File: src/rtl/array_pkg.sv
// -----------------------------------------------------------------------------
// array_pkg
// Shared definitions for the array burst sequencer:
//   - bus widths (address, data, burst length, drain counter)
//   - array op encodings as seen on array_ctrl's op_code input
//   - sequencer FSM state type
//   - small helpers that classify an op by operand/result usage
// -----------------------------------------------------------------------------
package array_pkg;

  localparam int ADDR_W = 9;
  localparam int DATA_W = 16;
  localparam int LEN_W  = 4;
  // Drain counter width; covers read latencies 1..7.
  localparam int CNT_W  = 3;

  typedef enum logic [1:0] {
    OP_NOP   = 2'b00,
    OP_WRITE = 2'b01,
    OP_READ  = 2'b10,
    OP_MAC   = 2'b11
  } op_e;

  typedef enum logic [1:0] {
    IDLE  = 2'd0,
    ISSUE = 2'd1,
    DRAIN = 2'd2
  } state_e;

  // Op consumes one operand beat from the host per issue.
  function automatic logic op_has_operand(input op_e op);
    return (op == OP_WRITE) || (op == OP_MAC);
  endfunction

  // Op produces one result beat from the array per issue.
  function automatic logic op_has_result(input op_e op);
    return (op == OP_READ) || (op == OP_MAC);
  endfunction

endpackage

File: src/rtl/array_seq_rdpipe.sv
// -----------------------------------------------------------------------------
// array_seq_rdpipe
// Result return path. Tracks which issued array ops will produce a result and
// captures the array's read data exactly when it becomes valid.
//
// Ports
//   clk            in   system clock
//   rst_n          in   asynchronous active-low reset (clears pipe and outputs)
//   expect_i       in   the op currently on arr_op_code expects a result
//   arr_rd_data_i  in   array result data
//   rd_valid_o     out  result beat valid (registered)
//   rd_data_o      out  result beat data (registered, holds between beats)
//
// expect_i is taken from the registered op output, so pipe stage k is set
// k+1 cycles after the op was presented to the array. The tail stage
// (index RD_LAT-1) therefore lines up with the cycle arr_rd_data is valid,
// and the result is registered on that edge.
// -----------------------------------------------------------------------------
module array_seq_rdpipe
  import array_pkg::*;
#(
  parameter int RD_LAT = 2
) (
  input  logic              clk,
  input  logic              rst_n,
  input  logic              expect_i,
  input  logic [DATA_W-1:0] arr_rd_data_i,
  output logic              rd_valid_o,
  output logic [DATA_W-1:0] rd_data_o
);

  logic [RD_LAT-1:0] pipe_q;
  logic [RD_LAT-1:0] pipe_d;
  logic              rd_valid_q;
  logic [DATA_W-1:0] rd_data_q;
  logic              tail;

  assign pipe_d[0] = expect_i;

  genvar gi;
  generate
    for (gi = 1; gi < RD_LAT; gi++) begin : g_shift
      assign pipe_d[gi] = pipe_q[gi-1];
    end
  endgenerate

  assign tail = pipe_q[RD_LAT-1];

  always_ff @(posedge clk or negedge rst_n) begin
    if (!rst_n) begin
      pipe_q     <= '0;
      rd_valid_q <= 1'b0;
      rd_data_q  <= '0;
    end else begin
      pipe_q     <= pipe_d;
      rd_valid_q <= tail;
      if (tail) begin
        rd_data_q <= arr_rd_data_i;
      end
    end
  end

  assign rd_valid_o = rd_valid_q;
  assign rd_data_o  = rd_data_q;

endmodule

File: src/rtl/array_seq.sv
// -----------------------------------------------------------------------------
// array_seq
// Burst command sequencer in front of array_ctrl. One host command
// (op, base address, length-1) is expanded into one array op per cycle with
// an incrementing, 9-bit wrapping address. WRITE/MAC bursts pull one operand
// beat per op from the wr_* stream and stall (op_code 00, address held) when
// no beat is offered. READ/MAC results come back through array_seq_rdpipe.
//
// Ports
//   clk, rst_n           clock, asynchronous active-low reset
//   cmd_valid/cmd_ready  command handshake; ready only while IDLE
//   cmd_op               01 WRITE, 10 READ, 11 MAC, 00 no-op burst
//   cmd_addr, cmd_len    burst base address, burst length minus one
//   wr_valid/wr_ready    operand beat handshake (wr_ready = beat taken now)
//   wr_data              operand beat
//   arr_op_code          array op (00 = idle/stall), registered
//   arr_addr             array address, registered
//   arr_data_in          array write/MAC operand, registered
//   arr_rd_data          array result, valid RD_LAT cycles after the op
//   rd_valid, rd_data    result beat, registered, no backpressure
//   busy                 sequencer not IDLE
//   done                 one-cycle pulse on return to IDLE after a burst
//
// Timing: the issue decision is made in an ISSUE cycle and appears on arr_*
// the following cycle. After the last issue, DRAIN lasts RD_LAT cycles and
// done is raised together with the return to IDLE, so a new command can be
// accepted in the done cycle. The final result beat of a burst is presented
// on rd_* one cycle after done.
// -----------------------------------------------------------------------------
module array_seq
  import array_pkg::*;
#(
  parameter int RD_LAT = 2
) (
  input  logic              clk,
  input  logic              rst_n,
  input  logic              cmd_valid,
  output logic              cmd_ready,
  input  logic [1:0]        cmd_op,
  input  logic [ADDR_W-1:0] cmd_addr,
  input  logic [LEN_W-1:0]  cmd_len,
  input  logic              wr_valid,
  output logic              wr_ready,
  input  logic [DATA_W-1:0] wr_data,
  output logic [1:0]        arr_op_code,
  output logic [ADDR_W-1:0] arr_addr,
  output logic [DATA_W-1:0] arr_data_in,
  input  logic [DATA_W-1:0] arr_rd_data,
  output logic              rd_valid,
  output logic [DATA_W-1:0] rd_data,
  output logic              busy,
  output logic              done
);

  localparam logic [CNT_W-1:0] DRAIN_INIT = CNT_W'(RD_LAT - 1);

  state_e            state_q,    state_d;
  op_e               op_q,       op_d;
  logic [ADDR_W-1:0] addr_q,     addr_d;
  logic [LEN_W-1:0]  remain_q,   remain_d;
  logic [CNT_W-1:0]  drain_q,    drain_d;
  op_e               arr_op_q,   arr_op_d;
  logic [ADDR_W-1:0] arr_addr_q, arr_addr_d;
  logic [DATA_W-1:0] arr_data_q, arr_data_d;
  logic              done_q,     done_d;

  logic              in_issue;
  logic              step;

  // ---------------------------------------------------------------------------
  // State registers
  // ---------------------------------------------------------------------------
  always_ff @(posedge clk or negedge rst_n) begin
    if (!rst_n) begin
      state_q    <= IDLE;
      op_q       <= OP_NOP;
      addr_q     <= '0;
      remain_q   <= '0;
      drain_q    <= '0;
      arr_op_q   <= OP_NOP;
      arr_addr_q <= '0;
      arr_data_q <= '0;
      done_q     <= 1'b0;
    end else begin
      state_q    <= state_d;
      op_q       <= op_d;
      addr_q     <= addr_d;
      remain_q   <= remain_d;
      drain_q    <= drain_d;
      arr_op_q   <= arr_op_d;
      arr_addr_q <= arr_addr_d;
      arr_data_q <= arr_data_d;
      done_q     <= done_d;
    end
  end

  // ---------------------------------------------------------------------------
  // Next-state and output decode
  // ---------------------------------------------------------------------------
  assign in_issue = (state_q == ISSUE);
  // A READ or no-op burst advances every ISSUE cycle; operand bursts advance
  // only when the host offers a beat.
  assign step     = in_issue && (!op_has_operand(op_q) || wr_valid);

  always_comb begin
    state_d    = state_q;
    op_d       = op_q;
    addr_d     = addr_q;
    remain_d   = remain_q;
    drain_d    = drain_q;
    arr_op_d   = OP_NOP;
    arr_addr_d = arr_addr_q;
    arr_data_d = arr_data_q;
    done_d     = 1'b0;

    case (state_q)
      IDLE: begin
        if (cmd_valid) begin
          op_d     = op_e'(cmd_op);
          addr_d   = cmd_addr;
          remain_d = cmd_len;
          state_d  = ISSUE;
        end
      end

      ISSUE: begin
        // The address is presented on stall cycles too, so a bubble shows
        // the address the pending op will use.
        arr_addr_d = addr_q;
        if (step) begin
          // A no-op burst issues OP_NOP here, i.e. a bubble that still
          // advances the address and count.
          arr_op_d = op_q;
          if (op_has_operand(op_q)) begin
            arr_data_d = wr_data;
          end
          addr_d = addr_q + ADDR_W'(1);
          if (remain_q == '0) begin
            state_d = DRAIN;
            drain_d = DRAIN_INIT;
          end else begin
            remain_d = remain_q - LEN_W'(1);
          end
        end
      end

      DRAIN: begin
        if (drain_q == '0) begin
          state_d = IDLE;
          done_d  = 1'b1;
        end else begin
          drain_d = drain_q - CNT_W'(1);
        end
      end

      default: begin
        state_d = IDLE;
      end
    endcase
  end

  assign cmd_ready   = (state_q == IDLE);
  assign busy        = (state_q != IDLE);
  assign wr_ready    = in_issue && op_has_operand(op_q);
  assign done        = done_q;
  assign arr_op_code = arr_op_q;
  assign arr_addr    = arr_addr_q;
  assign arr_data_in = arr_data_q;

  // ---------------------------------------------------------------------------
  // Result return path
  // ---------------------------------------------------------------------------
  array_seq_rdpipe #(
    .RD_LAT (RD_LAT)
  ) u_rdpipe (
    .clk           (clk),
    .rst_n         (rst_n),
    .expect_i      (op_has_result(arr_op_q)),
    .arr_rd_data_i (arr_rd_data),
    .rd_valid_o    (rd_valid),
    .rd_data_o     (rd_data)
  );

endmodule

File: config.mk
export PLATFORM = ihp-sg13g2
export DESIGN_NAME = array_seq
export DESIGN_NICKNAME = d
export VERILOG_FILES = /design/src/rtl/array_pkg.sv /design/src/rtl/array_seq_rdpipe.sv /design/src/rtl/array_seq.sv
export SDC_FILE = /design/constraint.sdc
export NUM_CORES = 1
export LEC_CHECK = 0
export ABC_CLOCK_PERIOD_IN_PS = 1500
export BUFFER_PORTS_ARGS = -buffer_cell sg13g2_buf_2
export CAP_MARGIN = 15
export CORE_MARGIN = 20
export CORE_UTILIZATION = 51
export CTS_CLUSTER_SIZE = 7
export DETAILED_ROUTE_END_ITERATION = 8
export PLACE_DENSITY = 0.81
export SLEW_MARGIN = 20
export SYNTH_ARGS = -nofsm -noshare
export SYNTH_HDL_FRONTEND = slang
export SYNTH_SLANG_ARGS = --single-unit
export TNS_END_PERCENT = 10
File: constraint.sdc
create_clock -name clk -period 1.5 [get_ports clk]
set_input_delay 0.075 -clock clk [delete_from_list [all_inputs] [get_ports clk]]
set_output_delay 0.075 -clock clk [all_outputs]
set_load 0.1 [all_outputs]
Word-level counts from Yosys, hierarchy flattened
Cells that the tools add are included.
{ "totals": {"reg_bits": 67, "wordCells": 65} }
{ "op_classes": {"add_sub_neg": 3, "eq_ne": 12, "muxes": 20, "reduce_logical": 18} }
{ "op_table": {"columns": ["cell", "n"], "rows": [
  ["9-bit 2-to-1 mux", 2],
  ["9-bit one-hot mux with 2 select lines", 1],
  ["2-bit 2-to-1 mux", 6],
  ["4-bit 2-to-1 mux", 3],
  ["4-bit AND reduction", 3],
  ["9-bit by 1-bit adder with 9-bit output (second input constant)", 1],
  ["3-bit 2-to-1 mux", 3],
  ["2-bit equality test (second input constant)", 4],
  ["2-bit inequality test (second input constant)", 4],
  ["4-bit one-hot mux with 2 select lines", 1],
  ["2-bit one-hot mux with 3 select lines", 1],
  ["3-bit one-hot mux with 2 select lines", 1],
  ["3-bit AND reduction", 2],
  ["2-bit nonzero test", 3],
  ["2-bit by 1-bit equality test with 1-bit output (second input constant)", 2],
  ["4-bit zero test", 1],
  ["2-bit by 1-bit inequality test with 1-bit output (second input constant)", 2],
  ["4-bit by 1-bit subtractor with 4-bit output (second input constant)", 1],
  ["3-bit zero test", 1],
  ["1-bit logical OR", 3],
  ["3-bit by 1-bit subtractor with 3-bit output (second input constant)", 1],
  ["1-bit logical AND", 2],
  ["2-bit zero test", 1],
  ["1-bit 2-to-1 mux", 2],
  ["2 further kinds", 2]
]} }

Logic depth before layout (Yosys ltp)
Gate-level depths: netlist of run 1.
{ "logic_depth": {"depth_word": 7, "ltp_mapped": 7} }

Modules after synthesis
Synthesis of run 1 repeated with hierarchy kept, for this count alone.
{ "hier_totals": {"hier_cells": 233, "area_unflattened_um2": 5277.9} }
{ "by_module_without_submodules": {"columns": ["module", "instances", "cells_per_inst", "area_each_um2", "seq_area_each_um2"], "rows": [
  ["array_seq", 1, 196, 3955.2, 2351.5],
  ["array_seq_rdpipe", 1, 37, 1322.7, 930.8]
]} }

Worst setup path after synthesis of run 1
No wires, ideal clock.
{ "synth_timing": {"kind": "register -> register", "from": "register state_q[0]", "to": "register op_q[0]", "setup_ps": 122, "t_arrival_ps": 1387, "required_ps": 1378, "path_slack_ps": -9, "stages_incl_launch_ff": 5, "n_path_buf": 0, "synth_period_minus_slack_ps": 1509, "path_cell_list": "dfrbpq_1 > or2_1 > inv_1 > nand2_1 > mux2_1"} }
{ "synth_via": {"elab_chain_len": 2} }
{ "synth_rtl": {"columns": ["element", "line_no", "source"], "rows": [
  ["from (decl)", "array_seq.sv:57", "state_e state_q, state_d;"],
  ["from (signal assigned)", "array_seq.sv:85", "state_q <= state_d;"],
  ["2-bit zero test", null, null],
  ["via cmd_ready", "array_seq.sv:38", "output logic cmd_ready,"],
  ["2-bit AND reduction (no line)", null, null],
  ["to (signal assigned)", "array_seq.sv:86", "op_q <= op_d;"],
  ["to (decl)", "array_seq.sv:58", "op_e op_q, op_d;"]
]} }
The timed path passes the listed nets, and every way through them passes these cells.
A chain may end at the register's enable or synchronous reset.

Worst setup path after layout of run 1
{ "layout_timing": {"from": "register state_q[0]", "to": "register addr_q[6]"} }
{ "layout_via": {"elab_chain_len": 4} }
{ "layout_rtl": {"columns": ["element", "line_no", "source"], "rows": [
  ["2-bit by 1-bit equality test with 1-bit output", "array_seq.sv:100, array_seq.sv:116", null],
  ["1-bit logical AND", "array_seq.sv:103", "assign step = in_issue && (!op_has_operand(op_q) || wr_valid);"],
  ["2-bit by 1-bit inequality test with 1-bit output (no line)", null, null],
  ["3-bit AND reduction (no line)", null, null],
  ["to (signal assigned)", "array_seq.sv:87", "addr_q <= addr_d;"],
  ["to (decl)", "array_seq.sv:59", "logic [ADDR_W-1:0] addr_q, addr_d;"]
]} }
Several ways; a longest one is shown, not always the timed one.

==> results of run 1 <==
==> cells in the mapped netlist <==
cell type | number | area (um^2)
dfrbpq_1 | 67 | 3280
mux2_1 | 39 | 708
o21ai_1 | 28 | 254
inv_1 | 10 | 54.4
nand2_1 | 10 | 72.6
buf_1 | 8 | 58.1
nand3_1 | 8 | 72.6
a21oi_1 | 7 | 63.5
a22oi_1 | 7 | 75.9
nor2_1 | 7 | 50.8
and2_1 | 6 | 54.4
and3_1 | 5 | 63.5
nand2b_1 | 5 | 45.4
nor3_1 | 5 | 45.4
a21o_1 | 3 | 38.1
nor4_1 | 3 | 32.7
or2_1 | 3 | 27.2
and2_2 | 2 | 21.8
buf_2 | 2 | 18.1
buf_8 | 2 | 47.2
nand3b_1 | 2 | 25.4
and4_1 | 1 | 14.5
buf_16 | 1 | 45.4
nor2b_1 | 1 | 9.07
nor2b_2 | 1 | 12.7
or3_1 | 1 | 12.7
==> routing by layer <==
metal   GRT usage [%]  vias up
Metal1              -     1245
Metal3           11.0       64
Metal4          0.334        0
Metal2           23.0     1159
Metal5              0        -
==> sequential cells by signal (all words and copies together), names as in the netlist, 3 cells and up <==
signal,flops
arr_addr,9
remain_q,4
addr_q,9
u_rdpipe.rd_data_o,16
drain_q,3
arr_data_in,16
==> cells in the final DEF (no fill, tap or decap), types with 8 or more instances in the layout <==
master / n
buf_2: 99
dfrbpq_1: 67
dlygate4sd3_1: 44
mux2_1: 39
o21ai_1: 28
buf_1: 27
inv_1: 22
buf_8: 16
nand2_1: 10
nand3_1: 8
==> how the worst min path moves through the flow <==
stage / cells past startpoint / end / slack (ps)
global placement: 0 / u_rdpipe.pipe_q[1] / 180
global route: 3 / addr_q[8] / 20
CTS: 3 / addr_q[8] / 10
floorplan: 0 / addr_q[0] / 170
detailed placement: 0 / u_rdpipe.pipe_q[1] / 180
finish: 4 / addr_q[7] / 20
==> final cells by class <==
| class | count | area, um^2 |
|---|---|---|
| Sequential cell | 67 | 3280 |
| Fill cell | 392 | 2590 |
| Timing Repair Buffer | 170 | 1810 |
| Multi-Input combinational cell | 144 | 1700 |
| Clock buffer | 17 | 392 |
| Clock inverter | 13 | 70.8 |
| Inverter | 10 | 56.2 |
==> per-stage QoR <==
stage | total power [W] | setup slack, ps
after floorplan | 0.00743 | 160
after global placement | 0.00818 | 367
after detailed placement | 0.00827 | 284
after CTS | 0.00970 | 273
after global routing | 0.0101 | 159
final | 0.00972 | 258
==> kinds of logic (layout without fill, tap and decap cells) <==
group	Yosys count	in the layout
flops	67	67
simple gates	60	60
compound gates	45	45
mux	39	39
buf+inv	23	210
==> where the power goes <==
group | internal [W] | switching [W]
logic | 0.00126 | 0.00316
clock network | 0.000829 | 0.000511
registers | 0.00361 | 0.000349
==> critical path, delay by kind of cell, from the launching register on <==
family                 cells  cell delay [ps]
AND/OR/NAND/NOR            2              280
AO/OA/AOI/OAI              2              190
flip-flops                 1              260
buffers and inverters      2              370
==> impl_results.md, run 1 <==
- Post-synthesis simple-gate area fraction: 10.8%
- Failing checks: max-fanout violations
- Post-route cell area: 7310 um^2
- First-pass GRT wire length: 17,400 um
- Initial cell density of the core: 52.5%
- RSZ-0062 raised after global routing: false
- Post-Synthesis Cells: 234
- Post-DRT Antenna Nets: 0
- Register area share after synthesis: 63.1%
- Area growth from synthesis to layout: 40.5%
- Chip width: 141 um
- Largest net degree at the start of global routing: 17
- Setup TNS: 0 ps
- Antenna Cells: 0
- Fmax: 805 MHz
- Grt ovf: 0
- Io pins: 99
- P per Cell Area: 1330 nW/um^2
- XOR/XNOR Fraction of Synth Area: 0%
- FF-to-FF Start: state_q[0]
- Critical Path AT: 1440 ps
- Synth Cell Area: 5210 um^2
- # Taps: 0
- Starting DRT DRC Count: 166
- WP data required: 1700 ps
- R2R setup slack: 260 ps
- CP Launch Point: state_q[0]
- Distinct cells, synth: 26
- Post-CTS Hold Buffers: 44
- CTS tree: built
- Worst stage delay on the critical path: 260 ps
- Max-slew violation count: 0
- Relative slew slack: 89.9%
- Clk_skew: 3.62 ps
- Warning count from the yosys run: 1
- Min-delay src: cmd_addr[7]
- Clock slew at reported path FFs: 30 ps
- Resized Gates After CTS: 0
- Vias in the first global route: 2,488
- Worst-Margin Slew: 252 ps
- Finished Core Util: 73.8%
- Share of cells above drive strength 1: 28.5%
- Vias/cell: 5.86
- Avg WL per Cell: 27.8 um
- Antenna violations before repair: 0
- Status: finished with violations
- CTS buffer count: 17
- Top Layer Used: Metal4
- Mux cell area share after synthesis: 13.6%
- Min Tclk post-route: 1240 ps
- Placed cells: 347
- Tcrit/Tclk final: 82.8%
- H-Tree Depth: 4
- Fin. Hold Viols: 0
- WHS: 22.4 ps
- Post-synthesis compound-gate area fraction: 8.29%
- WL final: 11,700 um
- Drt first pass iters: 4
- DP HPWL: 7940 um
- Die Area: 19,900 um^2
- Rows: 26
- Final-report setup violation count: 0
- Clk sinks: 67
- Synthesized flop and latch total: 67
- Worst skew pair latency: 330 ps
- Cell Chain, Critical Path: nor2b_2 -> buf_1 -> buf_1 -> nand2_1 -> o21ai_1 -> a22oi_1
- Leak: 232 nW
- Crit path capture type: flop
- CTS Buffer Depth: 2
- Metal4 WL post-DR: 369 um
- Post-Syn Nets: 285
- Final std cells w/o fill: 421
- Startpoint Class: flop
- Crit Path Class: reg -> reg
- Port buffer count: 98
- Final nets: 461
- Crit path to: addr_q[6]
- Mean Syn Cell Area: 22.2 um^2
- Reg2reg path depth: 6
- Most used cell along the critical path: buf_1
- Die Ht: 141 um
- Crit-path slowest cell: dfrbpq_1
- Main combinational cell family by area after synthesis: multiplexers
- Tot GR Track Use: 8.18%
- DRC violations left: 0
- VDD IR max: 0.0127 V
- Vias: 2,468
- Wl on Metal2: 6700 um
- Worst R2R End: addr_q[6]
- CTS root buf: buf_4
- Max-fanout violation count: 1
- Post-CTS repair timing setup buffer count: 0
- WL Metal3: 4640 um
- Core region area: 9910 um^2
- GP Congestion: 0.512
- Max-cap violations: 0
- Placement Cell Area: 6130 um^2
- CP max FO: 8
- Hold crit path type: in -> reg
(Power assumes the default switching activity.)
==> inputs of run 2 (changes only) <==
ABC_CLOCK_PERIOD_IN_PS = 1100   (was 1500)
CORE_UTILIZATION = 46   (was 51)
PLACE_DENSITY = 0.77   (was 0.81)
clock period = 1.1 ns   (was 1.5 ns; I/O delays follow)
==> run 2 against run 1 <==
Compared with the run above: the flow still finishes with violations (max-fanout violations); core utilization down 4.5 points; count of clock-buffer cells in the layout stayed put; setup slack lost 230 ps; largest cell class unchanged; highest routed layer unchanged.
==> impl_results.md, run 2 (same netlist as run 1, synthesis figures left out) <==
- WP data required: 1310 ps (was 1700 ps)
- Finished Core Util: 69.4% (was 73.8%)
- Hold crit path type: in -> reg (unchanged)
- Die Ht: 146 um (was 141 um)
- NetSw: 0.00555 W (was 0.00402 W)
- Startpoint Class: flop (unchanged)
- Max-fanout violation count: 1 (unchanged)
- CP delay by family, top: simple AND/OR/NAND/NOR gates (was buffers and inverters)
- DP HPWL: 8280 um (was 7940 um)
- Placement Cell Area: 6220 um^2 (was 6130 um^2)
- H-Tree Depth: 4 (unchanged)
- Initial cell density of the core: 48.1% (was 52.5%)
- Core region area: 10,800 um^2 (was 9910 um^2)
- Final-report setup violation count: 0 (unchanged)
- Post-route cell area: 7510 um^2 (was 7310 um^2)
- Vias: 2,441 (was 2,468)
- GP Congestion: 0.537 (was 0.512)
- Commonest non-fill, non-tap cells in the layout: buf_2 (101), dfrbpq_1 (66), dlygate4sd3_1 (48), mux2_1 (39), o21ai_1 (28) (was buf_2 (99), dfrbpq_1 (67), dlygate4sd3_1 (44), mux2_1 (39), o21ai_1 (28))
- Cell Chain, Critical Path: nor2b_2 -> and2_2 -> and2_2 -> buf_4 -> mux2_1 (was nor2b_2 -> buf_1 -> buf_1 -> nand2_1 -> o21ai_1 -> a22oi_1)
- Critical Path AT: 1290 ps (was 1440 ps)
- Fmax: 930 MHz (was 805 MHz)
- Chip width: 146 um (was 141 um)
- Vias in the first global route: 2,603 (was 2,488)
- Avg WL per Cell: 28.0 um (was 27.8 um)
- Setup TNS: 0 ps (unchanged)
- Antenna Cells: 0 (unchanged)
- Placed cells: 350 (was 347)
- Port buffer count: 98 (unchanged)
- CP max FO: 8 (unchanged)
- WL final: 12,000 um (was 11,700 um)
- P per Cell Area: 1800 nW/um^2 (was 1330 nW/um^2)
- Leak: 282 nW (was 232 nW)
- Antenna violations before repair: 0 (unchanged)
- Status: finished with violations (unchanged)
- Failing checks: max-fanout violations (unchanged)
- Tot GR Track Use: 7.70% (was 8.18%)
- # Taps: 0 (unchanged)
- Worst stage delay on the critical path: 230 ps (was 260 ps)
- Proportion of power drawn by combinational gates: 46.2% (was 45.5%)
- Max-cap violations: 0 (unchanged)
- Share of cells above drive strength 1: 30.7% (was 28.5%)
- Io pins: 99 (unchanged)
- Clock power share: 13.6% (was 13.8%)
- Clk_skew: 3.65 ps (was 3.62 ps)
- DRC violations left: 0 (unchanged)
- Worst-Margin Slew: 229 ps (was 252 ps)
- CTS tree: built (unchanged)
- CTS buffer count: 17 (unchanged)
- Most used cell along the critical path: and2_2 (was buf_1)
- Vias/cell: 5.68 (was 5.86)
- Min Tclk post-route: 1080 ps (was 1240 ps)
- Area growth from synthesis to layout: 44.3% (was 40.5%)
- CP bufs+invs: 1 (was 2)
- Rows: 27 (was 26)
- VDD IR max: 0.0157 V (was 0.0127 V)
- Grt ovf: 0 (unchanged)
- Switching Fraction: 41.2% (was 41.4%)
- Fill count: 444 (was 392)
- Final nets: 470 (was 461)
- Crit-path slowest cell: dfrbpq_2 (was dfrbpq_1)
- Clock slew at reported path FFs: 30 ps (about the same)
- Power Internal: 0.00793 W (was 0.00570 W)
- Sequential Power Share: 40.2% (was 40.7%)
- Die Area: 21,400 um^2 (was 19,900 um^2)
- Post-DRT Antenna Nets: 0 (unchanged)
- Clk sinks: 67 (unchanged)
- Worst skew pair latency: 330 ps (about the same)
- Crit path capture type: flop (unchanged)
- Drt first pass iters: 4 (unchanged)
- Tcrit/Tclk final: 97.8% (was 82.8%)
- Starting DRT DRC Count: 151 (was 166)
- Max-slew violation count: 0 (unchanged)
- Commonest non-fill, non-tap cell in the layout: buf_2 (unchanged)
- Final std cells w/o fill: 430 (was 421)
- Fin. Hold Viols: 0 (unchanged)
- Largest net degree at the start of global routing: 17 (unchanged)
- Crit Path Class: reg -> reg (unchanged)
- CTS Buffer Depth: 2 (unchanged)
- Relative slew slack: 90.9% (was 89.9%)
- First-pass GRT wire length: 18,300 um (was 17,400 um)
- CTS root buf: buf_4 (unchanged)
run 2: layout make-up:
type                            count  area (um^2)  share of cell area, %
Clock buffer                       17          392                   5.22
Inverter                           10         59.9                  0.797
Clock inverter                     13         70.8                  0.942
Sequential cell                    67         3280                   43.7
Timing Repair Buffer              179         2000                   26.6
Multi-Input combinational cell    144         1710                   22.7
run 2: worst paths after layout:
kind,from,endpoint,slack (ps),cells after the start
min reg2reg,u_rdpipe.pipe_q[0],u_rdpipe.pipe_q[1],190,0
min,cmd_valid,op_q[0],30,3
max,state_q[0],arr_data_in[4],20,5
min in group asynchronous,rst_n,addr_q[8],370,2
max in group asynchronous,rst_n,arr_data_in[7],350,4
max reg2reg,state_q[0],arr_data_in[4],20,5
run 2: stage by stage:
stage	hold WS, ps	setup slack (ps)	total power [W]
after global placement	184	92.2	0.0113
after floorplan	152	-148	0.0101
final	27.6	24.2	0.0135
after CTS	11.0	8.34	0.0134
after detailed placement	184	19.4	0.0114
after global routing	6.51	-8.79	0.0140
run 2: routing by layer:
metal	GRT usage [%]	vias to the layer above	wire, um
Metal1	-	1264	-
Metal4	0.216	0	364
Metal3	10.8	56	4820
Metal5	0	-	0
Metal2	21.1	1121	6860
run 2: tightest hold or removal path, delay by kind of cell:
| family | cells | cell delay [ps] |
|---|---|---|
| buffers and inverters | 1 | 60 |
| multiplexers | 1 | 110 |
| AND/OR/NAND/NOR | 1 | 60 |
run 2: power groups by stage:
stage                     Clock, W  Combinational (W)  Sequential (W)
after floorplan                  0            0.00219         0.00795
after global placement           0            0.00590         0.00538
after detailed placement         0            0.00599         0.00543
after CTS                  0.00186            0.00616         0.00542
after global routing       0.00197            0.00653         0.00552
final                      0.00183            0.00623         0.00543
run 2: timing repair:
action,4_1_cts,5_1_grt
endpoints found under the hold margin,51,0
setup endpoints to repair,1,11
setup buffers,0,2
resized for setup,1,3
hold buffers,48,0
==> inputs of run 3 (changes only) <==
==> constraint.sdc (replaced) <==
create_clock -name clk -period 1.1 [get_ports clk]
set_input_delay 0.165 -clock clk [delete_from_list [all_inputs] [get_ports clk]]
set_output_delay 0.165 -clock clk [all_outputs]
set_load 0.1 [all_outputs]
==> run 3 against run 2 <==
Compared with the run above: the flow still finishes with violations (max-fanout violations); largest cell class unchanged; hold slack barely moved; first-iteration DRC count fell by 32%; critical path depth fell by 2; combinational power fell by 2%; die area did not move; cell area is 9.6% lower; largest power group unchanged.
==> impl_results.md, run 3 (same netlist as run 1, synthesis figures left out) <==
- Largest net degree at the start of global routing: 17 (unchanged)
- Worst R2R End: arr_data_in[14] (was arr_data_in[4])
- Levels on crit path: 3 (was 5)
- Chip width: 146 um (unchanged)
- First-pass GRT wire length: 15,700 um (was 18,300 um)
- Failing checks: max-fanout violations (unchanged)
- Vias/cell: 5.72 (was 5.68)
- Crit Path Class: reg -> out (was reg -> reg)
- Initial cell density of the core: 48.1% (unchanged)
- FF-to-FF Start: state_q[0] (unchanged)
- Io pins: 99 (unchanged)
- Crit path to: wr_ready (was arr_data_in[4])
- DRC violations left: 0 (unchanged)
- Clock slew at reported path FFs: 30 ps (about the same)
- Starting DRT DRC Count: 102 (was 151)
- Grt ovf: 0 (unchanged)
- Share of cells above drive strength 1: 34.6% (was 30.7%)
- Final-report setup violation count: 0 (unchanged)
- Clk sinks: 67 (unchanged)
- Worst skew pair latency: 330 ps (about the same)
- CTS root buf: buf_4 (unchanged)
- CTS Buffer Depth: 2 (unchanged)
- Fin. Hold Viols: 0 (unchanged)
- Commonest non-fill, non-tap cells in the layout: buf_2 (100), dfrbpq_1 (66), mux2_1 (39), o21ai_1 (28), buf_1 (23) (was buf_2 (101), dfrbpq_1 (66), dlygate4sd3_1 (48), mux2_1 (39), o21ai_1 (28))
- Max-cap violations: 0 (unchanged)
- Vias in the first global route: 2,283 (was 2,603)
- CTS buffer count: 17 (unchanged)
- Rows: 27 (unchanged)
- Worst-Margin Slew: 243 ps (was 229 ps)
- Critical Path AT: 930 ps (was 1290 ps)
- Max-fanout violation count: 1 (unchanged)
- Post-DRT Antenna Nets: 0 (unchanged)
- Vias: 2,197 (was 2,441)
- Tcrit/Tclk final: 99.9% (was 97.8%)
- VDD IR max: 0.0194 V (was 0.0157 V)
- Clk_skew: 3.66 ps (was 3.65 ps)
- Area growth from synthesis to layout: 30.4% (was 44.3%)
- Min Tclk post-route: 1100 ps (was 1080 ps)
- CP bufs+invs: 1 (unchanged)
- CP Launch Point: state_q[0] (unchanged)
- Crit-path slowest cell: dfrbpq_2 (unchanged)
- WL Metal3: 4430 um (was 4820 um)
- Final nets: 424 (was 470)
- CP max FO: 8 (unchanged)
- Die Area: 21,400 um^2 (unchanged)
- CP delay by family, top: simple AND/OR/NAND/NOR gates (unchanged)
- CTS tree: built (unchanged)
- Port buffer count: 98 (unchanged)
- GP Congestion: 0.536 (was 0.537)
- Antenna violations before repair: 0 (unchanged)
- Max-slew violation count: 0 (unchanged)
- Avg WL per Cell: 26.8 um (was 28.0 um)
- Finished Core Util: 62.7% (was 69.4%)
- Relative slew slack: 90.3% (was 90.9%)
- WL final: 10,300 um (was 12,000 um)
- P per Cell Area: 1970 nW/um^2 (was 1800 nW/um^2)
- Drt first pass iters: 4 (unchanged)
- Setup TNS: 0 ps (unchanged)
- Fmax: 910 MHz (was 930 MHz)
- # Taps: 0 (unchanged)
- Reg2reg path depth: 5 (unchanged)
- Fill count: 531 (was 444)
- H-Tree Depth: 4 (unchanged)
- Die Ht: 146 um (unchanged)
- Core region area: 10,800 um^2 (unchanged)
- R2R setup slack: 20 ps (about the same)
- Startpoint Class: flop (unchanged)
- Hold crit path type: in -> reg (unchanged)
- Cell Chain, Critical Path: nor2b_2 -> and2_2 -> buf_8 (was nor2b_2 -> and2_2 -> and2_2 -> buf_4 -> mux2_1)
- Wl on Metal2: 5740 um (was 6860 um)
- Commonest non-fill, non-tap cell in the layout: buf_2 (unchanged)
- Status: finished with violations (unchanged)
- Tot GR Track Use: 6.65% (was 7.70%)
- Crit path capture type: output port (was flop)
- DP HPWL: 8260 um (was 8280 um)
- WP data required: 940 ps (was 1310 ps)
- Metal4 WL post-DR: 121 um (was 364 um)
- Antenna Cells: 0 (unchanged)
- Worst stage delay on the critical path: 220 ps (was 230 ps)
- RSZ-0062 raised after global routing: true
- Leak: 305 nW (was 282 nW)
- Hold Path Depth: 2 (was 3)
## run 3: cell count changes in the layout (fill, tap and decap cells not counted)
cell and delta:
dlygate4sd3_1 -47, nand2b_2 -1, buf_4 -1, and4_1 -1, buf_8 +3, nand2b_1 +1, and4_2 +1, buf_2 -1
## run 3: what timing repair did
item | in CTS | in global routing
hold buffers | 0 | 1
pin swaps | 1 | 0
hold endpoints to repair | 0 | 1
setup buffers | 0 | 1
gates resized for setup | 4 | 2
setup endpoints to repair | 3 | 12
## run 3: worst min-delay path by stage
stage	start	to	slack (ps)
6_report	wr_data[9]	arr_data_in[9]	30
5_1_grt	wr_data[4]	arr_data_in[4]	0.03
4_1_cts	cmd_len[3]	remain_q[3]	3
3_5_place_dp	u_rdpipe.pipe_q[0]	u_rdpipe.pipe_q[1]	190
3_3_place_gp	u_rdpipe.pipe_q[0]	u_rdpipe.pipe_q[1]	190
2_1_floorplan	u_rdpipe.pipe_q[0]	u_rdpipe.pipe_q[1]	180
## run 3: area by class of cell
class	instances	area, um^2	share of cell area, %
clock buffer	17	392	5.78
clock inverter	13	70.8	1.04
inverter	10	59.9	0.882
multi-input combinational	144	1700	25.1
sequential	67	3280	48.4
timing repair buffer	133	1280	18.8
## run 3: metal layers
| metal | share of wire (%) | up-vias | global-route usage [%] |
|---|---|---|---|
| Metal1 | - | 1171 | - |
| Metal2 | 56 | 998 | 17.7 |
| Metal3 | 43 | 26 | 9.89 |
| Metal4 | 1.2 | 2 | 0 |
| Metal5 | 0.029 | - | 0 |
## run 3: report_power, final
group          total [W]  switching, W  internal, W
logic            0.00612       0.00425      0.00187
registers        0.00542      0.000490      0.00493
clock network    0.00182      0.000688      0.00113
total             0.0133       0.00542      0.00792
## run 3: stage by stage
step / cells / hold WS (ps) / power, W / setup WS [ps] / instance area [um^2]
6_report: 384 / 27.6 / 0.0133 / 1.33 / 6790
5_1_grt: 384 / 0.0314 / 0.0139 / -39.2 / 6790
4_1_cts: 382 / 2.73 / 0.0134 / -27.9 / 6750
3_5_place_dp: 352 / 186 / 0.0115 / 34.6 / 6260
3_3_place_gp: 352 / 185 / 0.0114 / 91.9 / 6260
2_1_floorplan: 234 / 184 / 0.0101 / -148 / 5210
